The PDK used here is IHP SG13G2 with a modified .lib file: the timing, capacitance and power values were changed, while the .lef, .gds and wire RC files are unchanged. All results below are for the modified .lib, and differ from what the original PDK gives.

## config.mk

```make
export PLATFORM = ihp-sg13g2
export DESIGN_NAME = core_mem_initiator
export DESIGN_NICKNAME = d
export VERILOG_FILES = /design/src/rtl/core_mem_initiator_pkg.sv /design/src/rtl/core_mem_initiator_req_fifo.sv /design/src/rtl/core_mem_initiator.sv
export SDC_FILE = /design/constraint.sdc
export NUM_CORES = 1
export LEC_CHECK = 0
export ABC_AREA = 1
export BUFFER_PORTS_ARGS = -buffer_cell sg13g2_buf_2
export CAP_MARGIN = 20
export CORE_ASPECT_RATIO = 0.75
export CORE_MARGIN = 17
export CORE_UTILIZATION = 35
export DETAILED_ROUTE_END_ITERATION = 8
export GPL_ROUTABILITY_DRIVEN = 0
export LIB_FILES = /design/modified/sg13g2_stdcell_typ_1p20V_25C.lib
export PLACE_DENSITY = 0.65
export SLEW_MARGIN = 20
export SYNTH_ARGS = -nofsm -noshare
export SYNTH_HDL_FRONTEND = slang
export SYNTH_HIERARCHICAL = 1
export SYNTH_SLANG_ARGS = --single-unit
export TNS_END_PERCENT = 5
```

## constraint.sdc

```tcl
create_clock -name clk -period 7.4 [get_ports clk]
set_clock_uncertainty 0.05 [all_clocks]
set_input_delay 1.48 -clock clk [delete_from_list [all_inputs] [get_ports clk]]
set_output_delay 1.48 -clock clk [all_outputs]
set_load 0.1 [all_outputs]
```

## src/rtl/core_mem_initiator_pkg.sv

```systemverilog
// Shared definitions for the core memory port initiator.
// FSM encoding and request record sizing.
package core_mem_initiator_pkg;

  localparam logic [1:0] S_IDLE  = 2'd0;
  localparam logic [1:0] S_ISSUE = 2'd1;
  localparam logic [1:0] S_RESP  = 2'd2;

  // Request record is {write, addr, wdata}
  function automatic int req_width(input int bw);
    return 1 + 2 * bw;
  endfunction

endpackage

```

## src/rtl/core_mem_initiator_req_fifo.sv

```systemverilog
// Request queue for the core memory initiator.
// Pointers carry one extra wrap bit to tell full from empty.
module req_fifo #(
  parameter int WIDTH = 65,
  parameter int DEPTH = 4
) (
  input  logic             clk,
  input  logic             reset,
  input  logic             push,
  input  logic [WIDTH-1:0] wdata,
  input  logic             pop,
  output logic [WIDTH-1:0] rdata,
  output logic             full,
  output logic             empty
);

  localparam int AW = $clog2(DEPTH);

  logic [WIDTH-1:0] mem [DEPTH];
  logic [AW:0]      wptr;
  logic [AW:0]      rptr;
  logic             do_push;
  logic             do_pop;

  assign empty = wptr == rptr;
  assign full  = (wptr[AW-1:0] == rptr[AW-1:0])
              && (wptr[AW] != rptr[AW]);
  assign rdata = mem[rptr[AW-1:0]];

  assign do_push = push && !full;
  assign do_pop  = pop && !empty;

  always_ff @(posedge clk) begin
    if (do_push) mem[wptr[AW-1:0]] <= wdata;
  end

  always_ff @(posedge clk or posedge reset) begin
    if (reset) begin
      wptr <= '0;
      rptr <= '0;
    end else begin
      if (do_push) wptr <= wptr + 1'b1;
      if (do_pop)  rptr <= rptr + 1'b1;
    end
  end

endmodule

```

## src/rtl/core_mem_initiator.sv

```systemverilog
// Core memory port initiator: queues client requests and runs
// one strobe-held bus transaction at a time with error returns.
module core_mem_initiator
  import core_mem_initiator_pkg::*;
#(
  parameter int BUS_WIDTH      = 32,
  parameter int WORD_SIZE_BY   = 4,
  parameter int FIFO_DEPTH     = 4,
  parameter int TIMEOUT_CYCLES = 1024
) (
  input  logic                 clk,
  input  logic                 reset,
  input  logic                 req_valid,
  output logic                 req_ready,
  input  logic                 req_write,
  input  logic [BUS_WIDTH-1:0] req_addr,
  input  logic [BUS_WIDTH-1:0] req_wdata,
  output logic                 rsp_valid,
  output logic [BUS_WIDTH-1:0] rsp_rdata,
  output logic                 rsp_error,
  output logic                 busy,
  output logic                 stray_response,
  output logic                 core_read_memory,
  output logic                 core_write_memory,
  output logic [BUS_WIDTH-1:0] core_address_memory,
  output logic [BUS_WIDTH-1:0] core_write_data_memory,
  input  logic [BUS_WIDTH-1:0] core_read_data_memory,
  input  logic                 core_memory_response
);

  localparam int REQ_W = req_width(BUS_WIDTH);
  localparam int CW    = $clog2(TIMEOUT_CYCLES) + 1;

  logic [1:0]           state;
  logic                 rd_q;
  logic                 wr_q;
  logic [BUS_WIDTH-1:0] addr_q;
  logic [BUS_WIDTH-1:0] wdata_q;
  logic [BUS_WIDTH-1:0] rdata_q;
  logic                 err_q;
  logic                 stray_q;
  logic [CW-1:0]        cnt_q;

  logic [REQ_W-1:0]     head;
  logic                 full;
  logic                 empty;
  logic                 pop;
  logic                 h_write;
  logic [BUS_WIDTH-1:0] h_addr;
  logic [BUS_WIDTH-1:0] h_wdata;
  logic                 misaligned;
  logic                 timed_out;

  assign req_ready = !full;
  assign pop       = (state == S_IDLE) && !empty;

  req_fifo #(
    .WIDTH (REQ_W),
    .DEPTH (FIFO_DEPTH)
  ) u_fifo (
    .clk   (clk),
    .reset (reset),
    .push  (req_valid && !full),
    .wdata ({req_write, req_addr, req_wdata}),
    .pop   (pop),
    .rdata (head),
    .full  (full),
    .empty (empty)
  );

  assign h_write    = head[REQ_W-1];
  assign h_addr     = head[2*BUS_WIDTH-1:BUS_WIDTH];
  assign h_wdata    = head[BUS_WIDTH-1:0];
  assign misaligned =
    (h_addr % BUS_WIDTH'(WORD_SIZE_BY)) != '0;
  assign timed_out  = cnt_q == CW'(TIMEOUT_CYCLES - 1);

  always_ff @(posedge clk or posedge reset) begin
    if (reset) begin
      state   <= S_IDLE;
      rd_q    <= 1'b0;
      wr_q    <= 1'b0;
      addr_q  <= '0;
      wdata_q <= '0;
      rdata_q <= '0;
      err_q   <= 1'b0;
      stray_q <= 1'b0;
      cnt_q   <= '0;
    end else begin
      if (core_memory_response && state != S_ISSUE)
        stray_q <= 1'b1;
      case (state)
        S_IDLE: begin
          if (!empty) begin
            rdata_q <= '0;
            cnt_q   <= '0;
            if (misaligned) begin
              err_q <= 1'b1;
              state <= S_RESP;
            end else begin
              err_q   <= 1'b0;
              rd_q    <= !h_write;
              wr_q    <= h_write;
              addr_q  <= h_addr;
              wdata_q <= h_wdata;
              state   <= S_ISSUE;
            end
          end
        end
        S_ISSUE: begin
          // A response in the timeout cycle still counts as success
          if (core_memory_response) begin
            rd_q  <= 1'b0;
            wr_q  <= 1'b0;
            err_q <= 1'b0;
            if (rd_q) rdata_q <= core_read_data_memory;
            state <= S_RESP;
          end else if (timed_out) begin
            rd_q  <= 1'b0;
            wr_q  <= 1'b0;
            err_q <= 1'b1;
            state <= S_RESP;
          end else begin
            cnt_q <= cnt_q + 1'b1;
          end
        end
        S_RESP:  state <= S_IDLE;
        default: state <= S_IDLE;
      endcase
    end
  end

  assign rsp_valid              = state == S_RESP;
  assign rsp_rdata              = rdata_q;
  assign rsp_error              = (state == S_RESP) && err_q;
  assign busy                   = !empty || (state != S_IDLE);
  assign stray_response         = stray_q;
  assign core_read_memory       = rd_q;
  assign core_write_memory      = wr_q;
  assign core_address_memory    = addr_q;
  assign core_write_data_memory = wdata_q;

endmodule

```

## ihp-sg13g2_excerpts/config.mk

```make
# Excerpt of ihp-sg13g2/config.mk
# The design's config.mk overrides what is set with ?=.
export DONT_USE_CELLS += \
sg13g2_lgcp_1 \
sg13g2_sighold \
sg13g2_slgcp_1 \
sg13g2_dfrbp_2
export MIN_ROUTING_LAYER    ?= Metal2
export MAX_ROUTING_LAYER    ?= Metal5
```

## ihp-sg13g2_excerpts/tech.lef

```lef
# Excerpt of ihp-sg13g2/lef/sg13g2_tech.lef
LAYER Metal2
  TYPE ROUTING ;
  DIRECTION VERTICAL ;
  PITCH 0.48 ;
  WIDTH 0.20 ;
END Metal2
LAYER Metal3
  TYPE ROUTING ;
  DIRECTION HORIZONTAL ;
  PITCH 0.42 ;
  WIDTH 0.20 ;
END Metal3
LAYER Metal4
  TYPE ROUTING ;
  DIRECTION VERTICAL ;
  PITCH 0.48 ;
  WIDTH 0.20 ;
END Metal4
LAYER Metal5
  TYPE ROUTING ;
  DIRECTION HORIZONTAL ;
  PITCH 0.42 ;
  WIDTH 0.20 ;
END Metal5
# Excerpt of ihp-sg13g2/lef/sg13g2_stdcell.lef
SITE CoreSite
  CLASS CORE ;
  SIZE 0.48 BY 3.78 ;
END CoreSite
```

## ihp-sg13g2_excerpts/setRC.tcl

```tcl
# Excerpt of ihp-sg13g2/setRC.tcl
# Resistance in kohm and capacitance in pF, per um of wire. Final timing uses extracted values instead.
set_layer_rc -layer Metal2 -resistance 2.53519E-03 -capacitance 1.69121E-04
set_layer_rc -layer Metal3 -resistance 1.54329E-03 -capacitance 1.82832E-04
set_layer_rc -layer Metal4 -resistance 6.31424E-04 -capacitance 1.66454E-04
set_layer_rc -layer Metal5 -resistance 6.84051E-04 -capacitance 8.57431E-05
set_wire_rc -signal -resistance 2.07259E-03 -capacitance 1.73072E-04
set_wire_rc -clock -resistance 2.48603E-03 -capacitance 1.44812E-04
```

## ihp-sg13g2_excerpts/modified/cells.lib

```liberty
/* modified .lib (not the original values) */
/* Excerpt of the modified library that the flow read. Cells: for some kinds of gate, the type with
   the most instances after synthesis (run 1). It also covers part of the worst setup path after
   layout (run 1). Some of that path's arcs have their delay table, with only the index points near
   the path's slews and loads. Where several tables fit an arc's edges, the slowest sets its delay;
   tables that set no delay on this path are left out. The other tables are samples, cut to their
   first index points. Other cells, attributes and tables are omitted. */
/* /design/modified/sg13g2_stdcell_typ_1p20V_25C.lib (modified) */
library (sg13g2_stdcell_typ_1p20V_25C) {
  delay_model : table_lookup;
  capacitive_load_unit (1,pf);
  leakage_power_unit : "1pW";
  time_unit : "1ns";
  voltage_unit : "1V";
  nom_voltage : 1.2;
  power_lut_template (POWER_7x7ds1) {
    variable_1 : input_transition_time;
    variable_2 : total_output_net_capacitance;
  }
  lu_table_template (TIMING_DELAY_7x7ds1) {
    variable_1 : input_net_transition;
    variable_2 : total_output_net_capacitance;
  }
  power_lut_template (passive_POWER_7x1ds1) {
    variable_1 : input_transition_time;
  }
  cell (sg13g2_a22oi_1) {
    area : 10.8486;
    cell_leakage_power : 74.9871;
    pin (Y) {
      direction : "output";
      function : "!((A1*A2)+(B1*B2))";
      timing () {
        related_pin : "A1";
        timing_sense : negative_unate;
        timing_type : combinational;
        cell_rise (TIMING_DELAY_7x7ds1) {
          index_1 ("0.0186, 0.0966");
          index_2 ("0.001, 0.0234, 0.039");
          values ( \
            "0.0383935, 0.13174, 0.195776", \
            "0.0582399, 0.155388, 0.219688" \
          );
        }
      }
    }
    pin (A1) {
      direction : "input";
      capacitance : 0.00235874;
    }
    pin (A2) {
      direction : "input";
      capacitance : 0.00235272;
    }
    pin (B1) {
      direction : "input";
      capacitance : 0.00230878;
    }
    pin (B2) {
      direction : "input";
      capacitance : 0.0022917;
    }
  }
  cell (sg13g2_and2_1) {
    area : 9.072;
    cell_leakage_power : 77.0616;
    pin (X) {
      direction : "output";
      function : "(A*B)";
      timing () {
        related_pin : "A";
        timing_sense : positive_unate;
        timing_type : combinational;
        cell_rise (TIMING_DELAY_7x7ds1) {
          index_1 ("0.0186, 0.0966, 0.174");
          index_2 ("0.001, 0.0234");
          values ( \
            "0.0411044, 0.0837508", \
            "0.0610621, 0.104312", \
            "0.0741588, 0.117921" \
          );
        }
      }
    }
    pin (A) {
      direction : "input";
      capacitance : 0.00249171;
    }
    pin (B) {
      direction : "input";
      capacitance : 0.0024854;
    }
  }
  cell (sg13g2_buf_1) {
    area : 7.2576;
    cell_leakage_power : 54.0553;
    pin (X) {
      direction : "output";
      function : "A";
    }
    pin (A) {
      direction : "input";
      capacitance : 0.00176544;
    }
  }
  cell (sg13g2_buf_2) {
    area : 9.072;
    pin (X) {
      direction : "output";
      function : "A";
      timing () {
        related_pin : "A";
        timing_sense : positive_unate;
        timing_type : combinational;
        cell_fall (TIMING_DELAY_7x7ds1) {
          index_1 ("0.0186, 0.0966, 0.174");
          index_2 ("0.0468, 0.078, 0.1296, 0.216");
          values ( \
            "0.117665, 0.151398, 0.206578, 0.298634", \
            "0.153743, 0.187557, 0.242703, 0.334731", \
            "0.178471, 0.212432, 0.267568, 0.359563" \
          );
        }
      }
    }
    pin (A) {
      direction : "input";
      capacitance : 0.00204302;
    }
  }
  cell (sg13g2_dfrbpq_1) {
    area : 48.9888;
    cell_leakage_power : 219.522;
    pin (Q) {
      direction : "output";
      function : "IQ";
      timing () {
        related_pin : "CLK";
        timing_sense : non_unate;
        timing_type : rising_edge;
        cell_rise (TIMING_DELAY_7x7ds1) {
          index_1 ("0.0186, 0.0966, 0.174");
          index_2 ("0.001, 0.0234, 0.039");
          values ( \
            "0.175069, 0.248143, 0.296657", \
            "0.217149, 0.290866, 0.33951", \
            "0.245898, 0.31948, 0.368112" \
          );
        }
      }
    }
    pin (CLK) {
      direction : "input";
      capacitance : 0.00246502;
      internal_power () {
        rise_power (passive_POWER_7x1ds1) {
          index_1 ("0.0186, 0.0966, 0.174");
          values ( \
            "0.00905838, 0.00874161, 0.00876326" \
          );
        }
      }
    }
    pin (D) {
      direction : "input";
      capacitance : 0.00126346;
    }
    pin (RESET_B) {
      direction : "input";
      capacitance : 0.00452713;
    }
    ff (IQ,IQN) {
      clear : "RESET_B'";
      clocked_on : "CLK";
      next_state : "D";
    }
  }
  cell (sg13g2_inv_1) {
    area : 5.4432;
    cell_leakage_power : 36.5419;
    pin (Y) {
      direction : "output";
      function : "!(A)";
      timing () {
        related_pin : "A";
        timing_sense : negative_unate;
        timing_type : combinational;
        cell_rise (TIMING_DELAY_7x7ds1) {
          index_1 ("0.0186, 0.0966");
          index_2 ("0.001, 0.0234");
          values ( \
            "0.0201534, 0.083199", \
            "0.0390367, 0.124831" \
          );
        }
      }
    }
    pin (A) {
      direction : "input";
      capacitance : 0.00289612;
    }
  }
  cell (sg13g2_mux2_1) {
    area : 18.144;
    cell_leakage_power : 147.803;
    pin (X) {
      direction : "output";
      function : "(!S*A0)+(S*A1)";
      timing () {
        related_pin : "A0";
        timing_sense : positive_unate;
        timing_type : combinational;
        cell_rise (TIMING_DELAY_7x7ds1) {
          index_1 ("0.0186, 0.0966, 0.174");
          index_2 ("0.001, 0.0234, 0.039");
          values ( \
            "0.0653205, 0.123709, 0.160411", \
            "0.0946831, 0.153347, 0.190128", \
            "0.114664, 0.174066, 0.210966" \
          );
        }
      }
      internal_power () {
        related_pin : "S";
        rise_power (POWER_7x7ds1) {
          index_1 ("0.0186, 0.0966, 0.174");
          index_2 ("0.001, 0.0234, 0.039");
          values ( \
            "0.00517376, 0.0053907, 0.00540638", \
            "0.0051217, 0.00532764, 0.00536092", \
            "0.00510391, 0.0052695, 0.00530461" \
          );
        }
      }
    }
    pin (A0) {
      direction : "input";
      capacitance : 0.00266933;
    }
    pin (A1) {
      direction : "input";
      capacitance : 0.00276923;
    }
    pin (S) {
      direction : "input";
      capacitance : 0.0048483;
    }
  }
  cell (sg13g2_nand2_2) {
    area : 10.8864;
    pin (Y) {
      direction : "output";
      function : "!(A*B)";
      timing () {
        related_pin : "A";
        timing_sense : negative_unate;
        timing_type : combinational;
        cell_fall (TIMING_DELAY_7x7ds1) {
          index_1 ("0.0186, 0.0966");
          index_2 ("0.001, 0.0468, 0.078");
          values ( \
            "0.0238727, 0.110499, 0.167687", \
            "0.0418512, 0.146101, 0.203984" \
          );
        }
      }
    }
    pin (A) {
      direction : "input";
      capacitance : 0.00559162;
    }
    pin (B) {
      direction : "input";
      capacitance : 0.00571313;
    }
  }
  cell (sg13g2_nand3_1) {
    area : 9.072;
    cell_leakage_power : 52.3109;
    pin (Y) {
      direction : "output";
      function : "!(A*B*C)";
    }
    pin (A) {
      direction : "input";
      capacitance : 0.00287977;
    }
    pin (B) {
      direction : "input";
      capacitance : 0.00300949;
    }
    pin (C) {
      direction : "input";
      capacitance : 0.00297917;
    }
  }
  cell (sg13g2_nor2_1) {
    area : 7.2576;
    pin (Y) {
      direction : "output";
      function : "!(A+B)";
      timing () {
        related_pin : "B";
        timing_sense : negative_unate;
        timing_type : combinational;
        cell_rise (TIMING_DELAY_7x7ds1) {
          index_1 ("0.0186, 0.0966");
          index_2 ("0.001, 0.0234");
          values ( \
            "0.0287094, 0.135986", \
            "0.0472378, 0.164582" \
          );
        }
      }
    }
    pin (A) {
      direction : "input";
      capacitance : 0.00231092;
    }
    pin (B) {
      direction : "input";
      capacitance : 0.00221849;
    }
  }
  cell (sg13g2_nor2b_1) {
    area : 9.072;
    cell_leakage_power : 71.6419;
    pin (Y) {
      direction : "output";
      function : "!(A+!B_N)";
    }
    pin (A) {
      direction : "input";
      capacitance : 0.00222184;
    }
    pin (B_N) {
      direction : "input";
      capacitance : 0.00172211;
    }
  }
  cell (sg13g2_o21ai_1) {
    area : 9.072;
    cell_leakage_power : 60.7872;
    pin (Y) {
      direction : "output";
      function : "!((A1+A2)*B1)";
      timing () {
        related_pin : "A1";
        timing_sense : negative_unate;
        timing_type : combinational;
        cell_rise (TIMING_DELAY_7x7ds1) {
          index_1 ("0.0186, 0.0966");
          index_2 ("0.001, 0.0234, 0.039");
          values ( \
            "0.0407733, 0.136412, 0.2019", \
            "0.0581625, 0.15618, 0.22184" \
          );
        }
      }
      internal_power () {
        related_pin : "B1";
        rise_power (POWER_7x7ds1) {
          index_1 ("0.0186, 0.0966, 0.174");
          index_2 ("0.001, 0.0234, 0.039");
          values ( \
            "0.00126008, 0.0016422, 0.00163653", \
            "0.00114597, 0.00146658, 0.00149558", \
            "0.00125629, 0.00135895, 0.00146041" \
          );
        }
      }
    }
    pin (A1) {
      direction : "input";
      capacitance : 0.00236009;
    }
    pin (A2) {
      direction : "input";
      capacitance : 0.00233842;
    }
    pin (B1) {
      direction : "input";
      capacitance : 0.00224674;
    }
  }
  cell (sg13g2_tiehi) {
    area : 7.2576;
    cell_leakage_power : 26.1297;
    pin (L_HI) {
      direction : "output";
      function : "1";
    }
  }
  cell (sg13g2_xnor2_1) {
    area : 14.5152;
    cell_leakage_power : 97.3835;
    pin (Y) {
      direction : "output";
      function : "!(A^B)";
      timing () {
        related_pin : "A";
        timing_sense : positive_unate;
        timing_type : combinational;
        when : "B";
        cell_rise (TIMING_DELAY_7x7ds1) {
          index_1 ("0.0966, 0.174");
          index_2 ("0.001, 0.0234, 0.039");
          values ( \
            "0.062346, 0.103724, 0.129807", \
            "0.075063, 0.117107, 0.143291" \
          );
        }
      }
    }
    pin (A) {
      direction : "input";
      capacitance : 0.004385;
    }
    pin (B) {
      direction : "input";
      capacitance : 0.00396888;
    }
  }
}
```

# results with the modified .lib
# --- Word level (Yosys, flattened, before mapping) ---
# Memories as Yosys holds them, arrays and structs flattened.
# Index checks and enable logic that the tools add are counted.
word_totals:
  register_bits: 119
  ramBits: 260
  output_inout_bits: 103
  word_cells: 80
  mem_count: 1
memory_table:
  columns: ["name", "words", "width", "read_ports", "rd_clocked_by_memory_dff", "wr", "line", "rtl"]
  rows:
  - ["u_fifo.mem", 4, 65, 1, 0, 1, "core_mem_initiator_req_fifo.sv:19", "logic [WIDTH-1:0] mem [DEPTH];"]
classes:
  addsub: 3
  eq_ne: 14
  mux: 28
  bitwise: 2
  reduce_logical: 21
op_table:
  columns: ["op", "n"]
  rows:
  - ["two-way mux 32 bit", 3]
  - ["case mux 32 bit (2 select lines)", 1]
  - ["two-way mux 11 bit", 3]
  - ["nonzero test 32 bit", 1]
  - ["case mux 11 bit (2 select lines)", 1]
  - ["two-way mux 1 bit", 12]
  - ["!= test 2 bit, second input constant", 6]
  - ["AND reduction 4 bit", 3]
  - ["adder 11 x 1 -> 11 bit, second input constant", 1]
  - ["equality test 11 x 10 -> 1 bit, second input constant", 1]
  - ["two-way mux 2 bit", 4]
  - ["logical AND 1 bit", 7]
  - ["adder 3 x 1 -> 3 bit, second input constant", 2]
  - ["case mux 1 bit (2 select lines)", 3]
  - ["AND reduction 3 bit", 2]
  - ["case mux 2 bit (2 select lines)", 1]
  - ["nonzero test 2 bit", 2]
  - ["equality test 3 bit", 1]
  - ["logical NOT 1 bit", 3]
  - ["!= test 3 bit, second input constant", 1]
  - ["equality test 2 x 1 -> 1 bit, second input constant", 1]
  - ["equality test 2 bit", 1]
  - ["equality test 2 bit, second input constant", 1]
  - ["logical NOT 2 bit", 1]
  - ["5 further kinds", 6]

# --- Longest topological paths before layout ---
# Gate-level depths: netlist (run 1).
depth:
  depth_word: 7
  mapped_depth: 14
  depth_no_buf: 9

# --- Hierarchy ---
# Netlist (run 1), hierarchy kept.
by_module_without_submodules:
  columns: ["module", "instances", "cells_each", "area_each_um2", "seq_area_each_um2"]
  rows:
  - ["req_fifo", 1, 1280, 22624.9, 13031.0]
  - ["core_mem_initiator", 1, 392, 8524.1, 5535.7]

# --- Least setup slack after synthesis (run 1) ---
# No wires, ideal clock.
synth_timing:
  kind: "reg-to-output"
  startpoint: "register state[1]"
  endpoint: "output rsp_error"
  arrival_time_ns: 1.054
  required_ns: 5.870
  slack_ns: 4.816
  stages_incl_launch_ff: 4
  path_buffers: 0
  path_cell_list: "dfrbpq_1 > inv_1 > nor2_1 > and2_1"
synth_via:
  elab_chain_len: 2
synth_rtl:
  columns: ["item", "line", "rtl"]
  rows:
  - ["start: declaration", "core_mem_initiator.sv:34", "logic [1:0] state;"]
  - ["start signal: assignment", "core_mem_initiator.sv:80", "state <= S_IDLE;"]
  - ["start signal: assignment", "core_mem_initiator.sv:99", "state <= S_RESP;"]
  - ["start signal: assignment", "core_mem_initiator.sv:106", "state <= S_ISSUE;"]
  - ["equality test 2 bit", null, null]
  - ["net rsp_valid", "core_mem_initiator.sv:18", "output logic rsp_valid,"]
  - ["logical AND 1 bit", "core_mem_initiator.sv:135", "assign rsp_error = (state == S_RESP) && err_q;"]
  - ["end: declaration", "core_mem_initiator.sv:20", "output logic rsp_error,"]
# The timed path passes the listed nets, and every way through them passes these cells.

# --- Worst setup path after layout (run 1) ---
layout_timing:
  startpoint: "register u_fifo.rptr[1]"
  endpoint: "output busy"
layout_via:
  elab_chain_len: 3
layout_rtl:
  columns: ["item", "line", "rtl"]
  rows:
  - ["start: declaration", "core_mem_initiator_req_fifo.sv:21", "logic [AW:0] rptr;"]
  - ["start signal: assignment", "core_mem_initiator_req_fifo.sv:43", "if (do_pop) rptr <= rptr + 1'b1;"]
  - ["equality test 3 bit", "core_mem_initiator_req_fifo.sv:25", "assign empty = wptr == rptr;"]
  - ["net empty", "core_mem_initiator.sv:46", "logic empty;"]
  - ["logical NOT 1 bit", "core_mem_initiator.sv:136", "assign busy = !empty || (state != S_IDLE);"]
  - ["logical OR 1 bit", "core_mem_initiator.sv:136", null]
  - ["end: declaration", "core_mem_initiator.sv:21", "output logic busy,"]
# The timed path passes the listed nets, and every way through them passes these cells.

# --- The excerpt's cells in the synthesized netlist (run 1) ---
synth_cells_by_type:
  columns: ["lib_cell", "n", "total_area_um2"]
  rows:
  - ["o21ai_1", 714, 6477.4]
  - ["dfrbpq_1", 379, 18566.8]
  - ["inv_1", 129, 702.2]
  - ["nor2b_1", 68, 616.9]
  - ["a22oi_1", 65, 705.2]
  - ["mux2_1", 62, 1124.9]
  - ["buf_1", 49, 355.6]
  - ["buf_2", 38, 344.7]
  - ["nand3_1", 35, 317.5]
  - ["nor2_1", 24, 174.2]
  - ["xnor2_1", 8, 116.1]
  - ["nand2_2", 4, 43.5]
  - ["and2_1", 2, 18.1]
  - ["tiehi", 1, 7.3]
  - ["types not in the excerpt (14)", 94, 1578.5]
  - ["total", 1672, 31149.0]

# --- Cell delays on the worst setup path of the routed design (run 1) ---
# With extracted wires. A load is pins plus wire; the timer also models wire resistance, so a delay can differ from the table's value at that load.
layout_launch:
  kind: "reg-to-output"
  launch_clock_arrival_ns: 0.2425
layout_arcs:
  columns: ["lib_cell", "pins", "edge_in_out", "input_wire_delay_ns", "input_transition_ns", "fanout", "load_pF", "cell_delay_ns"]
  rows:
  - ["dfrbpq_1", "CLK to Q", "rise to rise", 0.0000, 0.0221, 6, 0.0311, 0.2740]
  - ["xnor2_1", "A to Y", "rise to rise", 0.0002, 0.1474, 1, 0.0066, 0.0812]
  - ["nand2_2", "A to Y", "rise to fall", 0.0001, 0.0557, 4, 0.0170, 0.0655]
  - ["nor2_1", "B to Y", "fall to rise", 0.0001, 0.0564, 2, 0.0212, 0.1385]
  - ["nand3_1", "C to Y", "rise to fall", 0.0009, 0.1542, 2, 0.0144, 0.1579]
  - ["buf_2", "A to X", "fall to fall", 0.0003, 0.1243, 1, 0.1045, 0.2238]
layout_capture:
  arrival_time_ns: 1.1864
  required_ns: 5.8700
  slack_ns: 4.6836

# results with the modified .lib
==> results.cfg, run 1 <==
[timing]
whs_ps = 218
max-slew-margin-rel_pct = 89.8
period_minus_slack_ps = 2720
rsz0062_at_grt = no
period_share_pct = 36.7
hold_viol = 0
worst_pin_slew_ps = 255
drv_fanout = 1
final-max-slew-violation-count = 0
tns_ps = 0
setup_viol = 0
fmax_mhz = 368

[clock_network]
cts_buffers = 57
clkLatencyLatePin_ps = 250
htreeDepth = 3
cts_tree = done
clkTransAtPathRegs_ps = 20
clockRootBuffer = buf_16
cts_buffer_depth = 3
ctsResizeCount = 0
cts_setup_buffers = 0
cts_hold_buf = 0
clkSinkCount = 379

[global_route]
grt_first_pass_wirelength_um = 102000
grt_start_max_net_pins = 9
globalRouteOverflowTotal = 0
grt_pass1_vias = 14500
antenna_found_initial = 0
grtUsageTotal_pct = 7.71

[detailed_routing]
remaining_drc_errors = 0
routed_via_density = 6.05
wl_metal2_um = 37100
antenna_left = 0
routed_wl_um = 66900
wl_per_cell_um = 29.6
dr.first_iter.drc_count = 756
num_vias = 13700
first_pass_iters = 4
wl_metal3_um = 28400
wl_metal4_um = 1300

[yosys]
synth.ff_latch_count = 379
netlist_instances = 1672
yosysWarnings = 4
synth.top_cell.area_share_pct = 59.6
syn_area_per_cell_um2 = 18.6
yosysSeqAreaShare_pct = 59.6
ys_types = 28
synth_area_leaders = dfrbpq_1 (60%), o21ai_1 (21%), mux2_1 (3.6%), buf_8 (2.6%), a22oi_1 (2.3%)
syn_area_um2 = 31200
yosysTopAreaCell = dfrbpq_1

[worst_hold_path]
min_from = u_fifo/mem[1][31]$_DFFE_PP_
min_to = u_fifo/mem[1][31]$_DFFE_PP_
hp-class = flop to flop
worstHoldPathCells = 2

[placement]
hpwl_um = 51400
io_buffers = 203

[floorplan]
start_util_pct = 35.7
tap_cells = 0
num_rows = 67
dieArea_um2 = 111000
coreArea_um2 = 87200
die_w_um = 378
ios = 204
die_y_um = 292

[pwr]
vdd_drop_max_mv = 2.59
p_leak_nw = 1510
total_power_mw = 7.66
powerDensity_nw_per_um2 = 206

[critical_path]
end_kind = output pin
arrival_ps = 1190
worstReg2RegStart = u_fifo/rptr[1]$_DFFE_PP0P_
ff2ff_path_depth = 12
cp_data_required_time_ps = 5870
reg2reg_slack_ps = 5240
startpoint_type = flop
worstSetupPathType = flop to output pin
critPathMaxFanout = 6
r2r-end = core_write_data_memory[0]$_DFFE_PP0P_

[run]
maxCapViolations = 0

[run_status]
violations = fanout limit
outcome = finished with violations

[cells_and_area]
drive_above_1_share_pct = 12.1
areaGrowthSynthToFinish_pct = 19.2
fin_nets = 2361
[synth_stat cells]
cell type,count
a21o_1,2
a21oi_1,5
a21oi_2,1
a22oi_1,65
and2_1,2
buf_1,49
buf_16,2
buf_2,38
buf_4,23
buf_8,34
dfrbpq_1,379
inv_1,129
inv_2,2
mux2_1,62
nand2_1,13
nand2_2,4
nand2b_1,1
nand3_1,35
nor2_1,24
nor2_2,1
nor2b_1,68
nor2b_2,1
nor3_1,2
nor3_2,3
o21ai_1,714
tiehi,1
xnor2_1,8
xor2_1,4
[metal layers]
metal   vias up  part of all wire [%]  global-route usage [%]
Metal2     6430                    56                    19.3
Metal4        0                   1.9                   0.152
Metal3      214                    43                    12.1
Metal5        -                     0                       0
Metal1     7051                     -                       -
[logic make-up after synthesis]
group                  synth area share (%)
AND/OR/NAND/NOR                        4.38
buffers and inverters                  8.49
flip-flops                             59.6
other                                0.0233
AO/OA/AOI/OAI                          23.3
XOR/XNOR                              0.559
multiplexers                           3.61
[flip-flops by register name, summed over array words and instances (netlist names)]
signal and flops:
cnt_q 11, core_address_memory 32, core_read_memory 1, core_write_data_memory 32
core_write_memory 1, err_q 1, rsp_rdata 32, state 2
stray_response 1, u_fifo/mem 260, u_fifo/rptr 3, u_fifo/wptr 3
[worst max-delay path, stage by stage (launching register included)]
cell and delay [ps]:
dfrbpq_1 270, xnor2_1 80, nand2_2 70, nor2_1 140, nand3_1 160, buf_2 220
[through the flow]
| stage | worst slack (ps) | instances | utilization, % | area (µm²) |
|---|---|---|---|---|
| floorplan | 3900 | 1931 | - | 33000 |
| global placement | 4540 | 2201 | 39.6 | 34500 |
| detailed placement | 4510 | 2201 | 39.6 | 34500 |
| CTS | 4620 | 2259 | 42.6 | 37100 |
| global route | 4550 | 2259 | 42.6 | 37100 |
| finish | 4680 | 2263 | 42.6 | 37100 |
[report_power, final]
part           switching [mW]  internal [mW]  total (mW)
registers               0.253           3.29        3.55
logic                    1.98          0.670        2.65
clock network           0.533          0.934        1.47
total                    2.76           4.90        7.66
[cell usage in the layout, fill, tap and decap left out, drive strengths merged]
| cell | n |
|---|---|
| a21o | 2 |
| a21oi | 6 |
| a22oi | 65 |
| and2 | 2 |
| antennanp | 4 |
| buf | 474 |
| dfrbpq | 379 |
| inv | 131 |
| mux2 | 62 |
| nand2 | 17 |
| nand2b | 1 |
| nand3 | 35 |
| nor2 | 25 |
| nor2b | 69 |
| nor3 | 5 |
| o21ai | 714 |
| tiehi | 260 |
| xnor2 | 8 |
| xor2 | 4 |
[worst max path at each step]
stage	start	to	slack (ps)	depth (start not counted)
6_report	u_fifo/rptr[1]$_DFFE_PP0P_	busy	4680	5
3_3_place_gp	req_valid	u_fifo/mem[0][56]$_DFFE_PP_	4540	11
5_1_grt	u_fifo/rptr[1]$_DFFE_PP0P_	busy	4550	5
2_1_floorplan	reset	cnt_q[0]$_DFFE_PP0P_	3900	1
3_5_place_dp	req_valid	u_fifo/mem[2][57]$_DFFE_PP_	4510	11
4_1_cts	u_fifo/rptr[1]$_DFFE_PP0P_	busy	4620	5
[area by class of cell]
| type | count | area, µm² |
|---|---|---|
| timing repair buffer | 416 | 3390 |
| fill | 5272 | 50000 |
| antenna | 4 | 21.8 |
| inverter | 131 | 717 |
| tie | 260 | 1890 |
| multi-input combinational | 1015 | 9930 |
| sequential | 379 | 18600 |
| clock buffer | 58 | 2630 |
No activity file was read; power rests on OpenSTA's default activity.
==> run 2, diff against run 1 <==
- PLACE_DENSITY: 0.65 -> 0.68
- clock period: 7.4 -> 2.4 ns (I/O delays scaled with it)
# results with the modified .lib
==> results.cfg, run 2 (synthesized netlist as in run 1, its figures left out) <==
[critical_path]
cp_slowest_cell = dfrbpq_1
startpoint_type = flop
arrival_ps = 1970
slowest_delay_ps = 260
r2r-end = core_write_data_memory[11]$_DFFE_PP0P_
worstPathCellList = inv_1 -> nor2_1 -> buf_1 -> a22oi_1 -> o21ai_1 -> nor2_1 -> inv_1 -> nor2_2 -> buf_1 -> buf_1 -> mux2_1
worstSetupPathType = flop to flop
critPathMaxFanout = 8
cp_common_cell = buf_1
cp_data_required_time_ps = 2470
reg2reg_slack_ps = 500
end_kind = flop
worstReg2RegStart = u_fifo/rptr[1]$_DFFE_PP0P_
ff2ff_path_depth = 11

[floorplan]
coreArea_um2 = 87200
dieArea_um2 = 111000
ios = 204
die_w_um = 378
num_rows = 67
tap_cells = 0
die_y_um = 292
start_util_pct = 35.7

[cells_and_area]
areaGrowthSynthToFinish_pct = 19.4
final_common_cell = o21ai_1
final_cell_mix = o21ai_1 (714), dfrbpq_1 (379), tiehi (260)
fin_nets = 2371
multi_input_area_um2 = 9930
regArea_um2 = 18600
finalInstanceArea_um2 = 37200
drive_above_1_share_pct = 12.4
largest_reg_flops = 260
antenna-diode-count = 0
fill_cells = 5189

[clock_network]
cts_buffers = 57
clkLatencyLatePin_ps = 250
ctsResizeCount = 0
htreeDepth = 3
cts_tree = done
clockRootBuffer = buf_16
cts_hold_buf = 0
clkTransAtPathRegs_ps = 20
cts_buffer_depth = 3
clkSinkCount = 379
cts_setup_buffers = 0

[global_route]
antenna_found_initial = 0
grt_start_max_net_pins = 9
grt_pass1_vias = 14400
grt_first_pass_wirelength_um = 102000
grtUsageTotal_pct = 7.73
globalRouteOverflowTotal = 0

[worst_hold_path]
min_to = u_fifo/mem[0][51]$_DFFE_PP_
hp-class = flop to flop
worstHoldPathCells = 2
min_from = u_fifo/mem[0][51]$_DFFE_PP_

[pwr]
vdd_drop_max_mv = 13.0
powerDensity_nw_per_um2 = 636
p_leak_nw = 1520

[timing]
period_minus_slack_ps = 1900
final-max-slew-violation-count = 0
rsz0062_at_grt = no
drv_fanout = 0
worst_pin_slew_ps = 271
layout_setup_ws_ps = 501
period_share_pct = 79.1
hold_viol = 0
fmax_mhz = 526
tns_ps = 0
setup_viol = 0
max-slew-margin-rel_pct = 89.2

[detailed_routing]
routed_wl_um = 67500
antenna_left = 0
wl_metal3_um = 27900
wl_metal4_um = 2100
routed_via_density = 6.13
remaining_drc_errors = 0
first_pass_iters = 4
dr.first_iter.drc_count = 894
wl_per_cell_um = 29.7
wl_metal2_um = 37500
num_vias = 13900

[placement]
placed_cell_area_um2 = 34600
io_buffers = 203
hpwl_um = 51800
dpl_worst_slack_ps = 483

[run]
maxCapViolations = 0

[run_status]
outcome = finished, final reports clean
==> run 2: changes by cell type in the layout (fill, tap and decap cells not counted) <==
cell	before	now
buf_2	203	209
antennanp	4	0
buf_1	213	217
inv_2	2	4
buf_16	58	57
buf_8	0	1
inv_1	129	128
==> run 2: per-layer routing <==
layer,part of all wire [%],vias up,track usage [%]
Metal1,-,7071,-
Metal5,0.14,-,0
Metal2,56,6534,19.8
Metal4,3.1,7,0.339
Metal3,41,309,11.7
==> run 2: area by class of cell <==
class / instances / area share [%]
clock buffer: 58 / 7.01
clock inverter: 1 / 0.0195
inverter: 131 / 1.93
multi-input combinational: 1015 / 26.7
sequential: 379 / 49.9
tie: 260 / 5.07
timing repair buffer: 426 / 9.33
==> run 2: worst max path at each step <==
stage                               startpoint                                endpoint
global placement    u_fifo/rptr[1]$_DFFE_PP0P_   core_write_data_memory[5]$_DFFE_PP0P_
finish              u_fifo/rptr[1]$_DFFE_PP0P_  core_write_data_memory[11]$_DFFE_PP0P_
CTS                 u_fifo/rptr[1]$_DFFE_PP0P_  core_write_data_memory[11]$_DFFE_PP0P_
floorplan                                reset                    cnt_q[0]$_DFFE_PP0P_
global route        u_fifo/rptr[1]$_DFFE_PP0P_  core_write_data_memory[11]$_DFFE_PP0P_
detailed placement  u_fifo/rptr[0]$_DFFE_PP0P_  core_write_data_memory[11]$_DFFE_PP0P_
==> run 2: critical path, delay by kind of cell, from the launching register on <==
kind | cells | cell delay, ps
AOI/OAI and AO/OA | 2 | 100
buffers and inverters | 5 | 790
muxes | 1 | 180
and+or+nand+nor | 3 | 370
DFF | 1 | 260
==> run 2: per-stage QoR <==
stage,cells,utilization [%],total power [mW],hold WS (ps)
after detailed placement,2211,39.7,19.2,212
final,2270,42.7,23.7,220
after global placement,2211,39.7,18.9,209
after global routing,2270,42.7,25.0,225
after floorplan,1931,-,17.1,202
after CTS,2270,42.7,23.7,220
==> run 2: power breakdown <==
group / internal (mW) / switching (mW) / total (mW)
registers: 10.2 / 0.787 / 10.9
logic: 2.10 / 6.14 / 8.24
clock network: 2.86 / 1.63 / 4.49
==> run 3, diff against run 2 <==
- PLACE_DENSITY: 0.68 -> 0.65
- clock period: 2.4 -> 1.92 ns (I/O delays scaled with it)
# results with the modified .lib
==> results.cfg, run 3 (synthesized netlist as in run 1, its figures left out) <==
[run_status]
outcome = finished, final reports clean

[pwr]
p_leak_nw = 1510
total_power_mw = 29.6
powerDensity_nw_per_um2 = 792
vdd_drop_max_mv = 17.1

[global_route]
globalRouteOverflowTotal = 0
grt_pass1_vias = 14300
grt_start_max_net_pins = 9
grt_first_pass_wirelength_um = 101000
grtUsageTotal_pct = 7.63
antenna_found_initial = 0

[clock_network]
clkTransAtPathRegs_ps = 20
cts_tree = done
cts_buffers = 57
cts_buffer_depth = 3
clockRootBuffer = buf_16
ctsResizeCount = 0
clkSinkCount = 379
cts_hold_buf = 0
htreeDepth = 3
clkLatencyLatePin_ps = 250
cts_setup_buffers = 0

[timing]
layout_setup_ws_ps = 147
worst_pin_slew_ps = 286
period_minus_slack_ps = 1770
tns_ps = 0
max-slew-margin-rel_pct = 88.6
hold_viol = 0
final-max-slew-violation-count = 0
period_share_pct = 92.4
fmax_mhz = 564
drv_fanout = 0
setup_viol = 0
rsz0062_at_grt = no

[detailed_routing]
routed_wl_um = 66400
first_pass_iters = 4
antenna_left = 0
remaining_drc_errors = 0
wl_metal4_um = 2130
wl_metal2_um = 36300
routed_via_density = 6.05
dr.first_iter.drc_count = 777
num_vias = 13800
wl_per_cell_um = 29.0
wl_metal3_um = 28000

[floorplan]
die_y_um = 292
start_util_pct = 35.7
ios = 204
dieArea_um2 = 111000
coreArea_um2 = 87200
tap_cells = 0
num_rows = 67
die_w_um = 378

[critical_path]
r2r-end = core_write_data_memory[22]$_DFFE_PP0P_
arrival_ps = 1340
reg2reg_slack_ps = 220
startpoint_type = flop
worstSetupPathType = flop to output pin
crit_start = u_fifo/rptr[0]$_DFFE_PP0P_
cp_data_required_time_ps = 1490
ff2ff_path_depth = 10
critPathMaxFanout = 7
crit_path_end = busy
worstReg2RegStart = u_fifo/rptr[1]$_DFFE_PP0P_
end_kind = output pin

[cells_and_area]
drive_above_1_share_pct = 12.6
areaGrowthSynthToFinish_pct = 19.9
final_common_cell = o21ai_1
antenna-diode-count = 0
largest_reg_flops = 260
multi_input_area_um2 = 9930
final_cell_mix = o21ai_1 (714), dfrbpq_1 (379), tiehi (260)
fill_cells = 5280
fin_nets = 2389
regArea_um2 = 18600

[placement]
dpl_worst_slack_ps = 218
io_buffers = 203
hpwl_um = 51300

[run]
maxCapViolations = 0

[worst_hold_path]
hp-class = flop to flop
run 3: cell type report:
| class | instances | share of cell area [%] |
|---|---|---|
| sequential | 379 | 49.7 |
| multi-input combinational | 1015 | 26.6 |
| timing repair buffer | 444 | 9.69 |
| clock buffer | 58 | 7.04 |
| tie | 260 | 5.05 |
| inverter | 131 | 1.92 |
run 3: worst max-delay path: stages, from the launching register on:
cell,delay [ps]
dfrbpq_1,240
buf_1,170
xnor2_1,80
nand2_2,70
nor2_1,140
nand3_1,170
buf_2,230
run 3: worst min path at each step:
stage | cells past startpoint | slack, ps | endpoint | startpoint
after global placement | 2 | 210 | u_fifo/mem[0][45]$_DFFE_PP_ | u_fifo/mem[0][45]$_DFFE_PP_
final | 2 | 220 | u_fifo/mem[1][59]$_DFFE_PP_ | u_fifo/mem[1][59]$_DFFE_PP_
after global routing | 3 | 190 | rsp_rdata[9]$_DFFE_PP0P_ | core_read_data_memory[9]
after floorplan | 2 | 200 | u_fifo/mem[1][0]$_DFFE_PP_ | u_fifo/mem[1][0]$_DFFE_PP_
after CTS | 3 | 200 | rsp_rdata[16]$_DFFE_PP0P_ | core_read_data_memory[16]
after detailed placement | 2 | 210 | u_fifo/mem[3][49]$_DFFE_PP_ | u_fifo/mem[3][49]$_DFFE_PP_
run 3: layer usage:
metal | global-route usage [%] | part of all wire, %
Metal2 | 19.1 | 55
Metal4 | 0.194 | 3.2
Metal3 | 12.0 | 42
Metal5 | 0 | 0.032
run 3: stage by stage:
step	hold slack (ps)	util, %	area [µm²]	cells
detailed placement	213	39.8	34700	2229
global placement	209	39.8	34700	2229
floorplan	202	-	33000	1931
CTS	196	42.9	37400	2287
finish	218	42.9	37400	2287
global route	195	42.9	37400	2287
run 3: report_power, final:
part / total (mW) / internal, mW / switching, mW
logic: 10.3 / 2.68 / 7.58
clock network: 5.64 / 3.60 / 2.04
registers: 13.7 / 12.7 / 0.967
total: 29.6 / 19.0 / 10.6
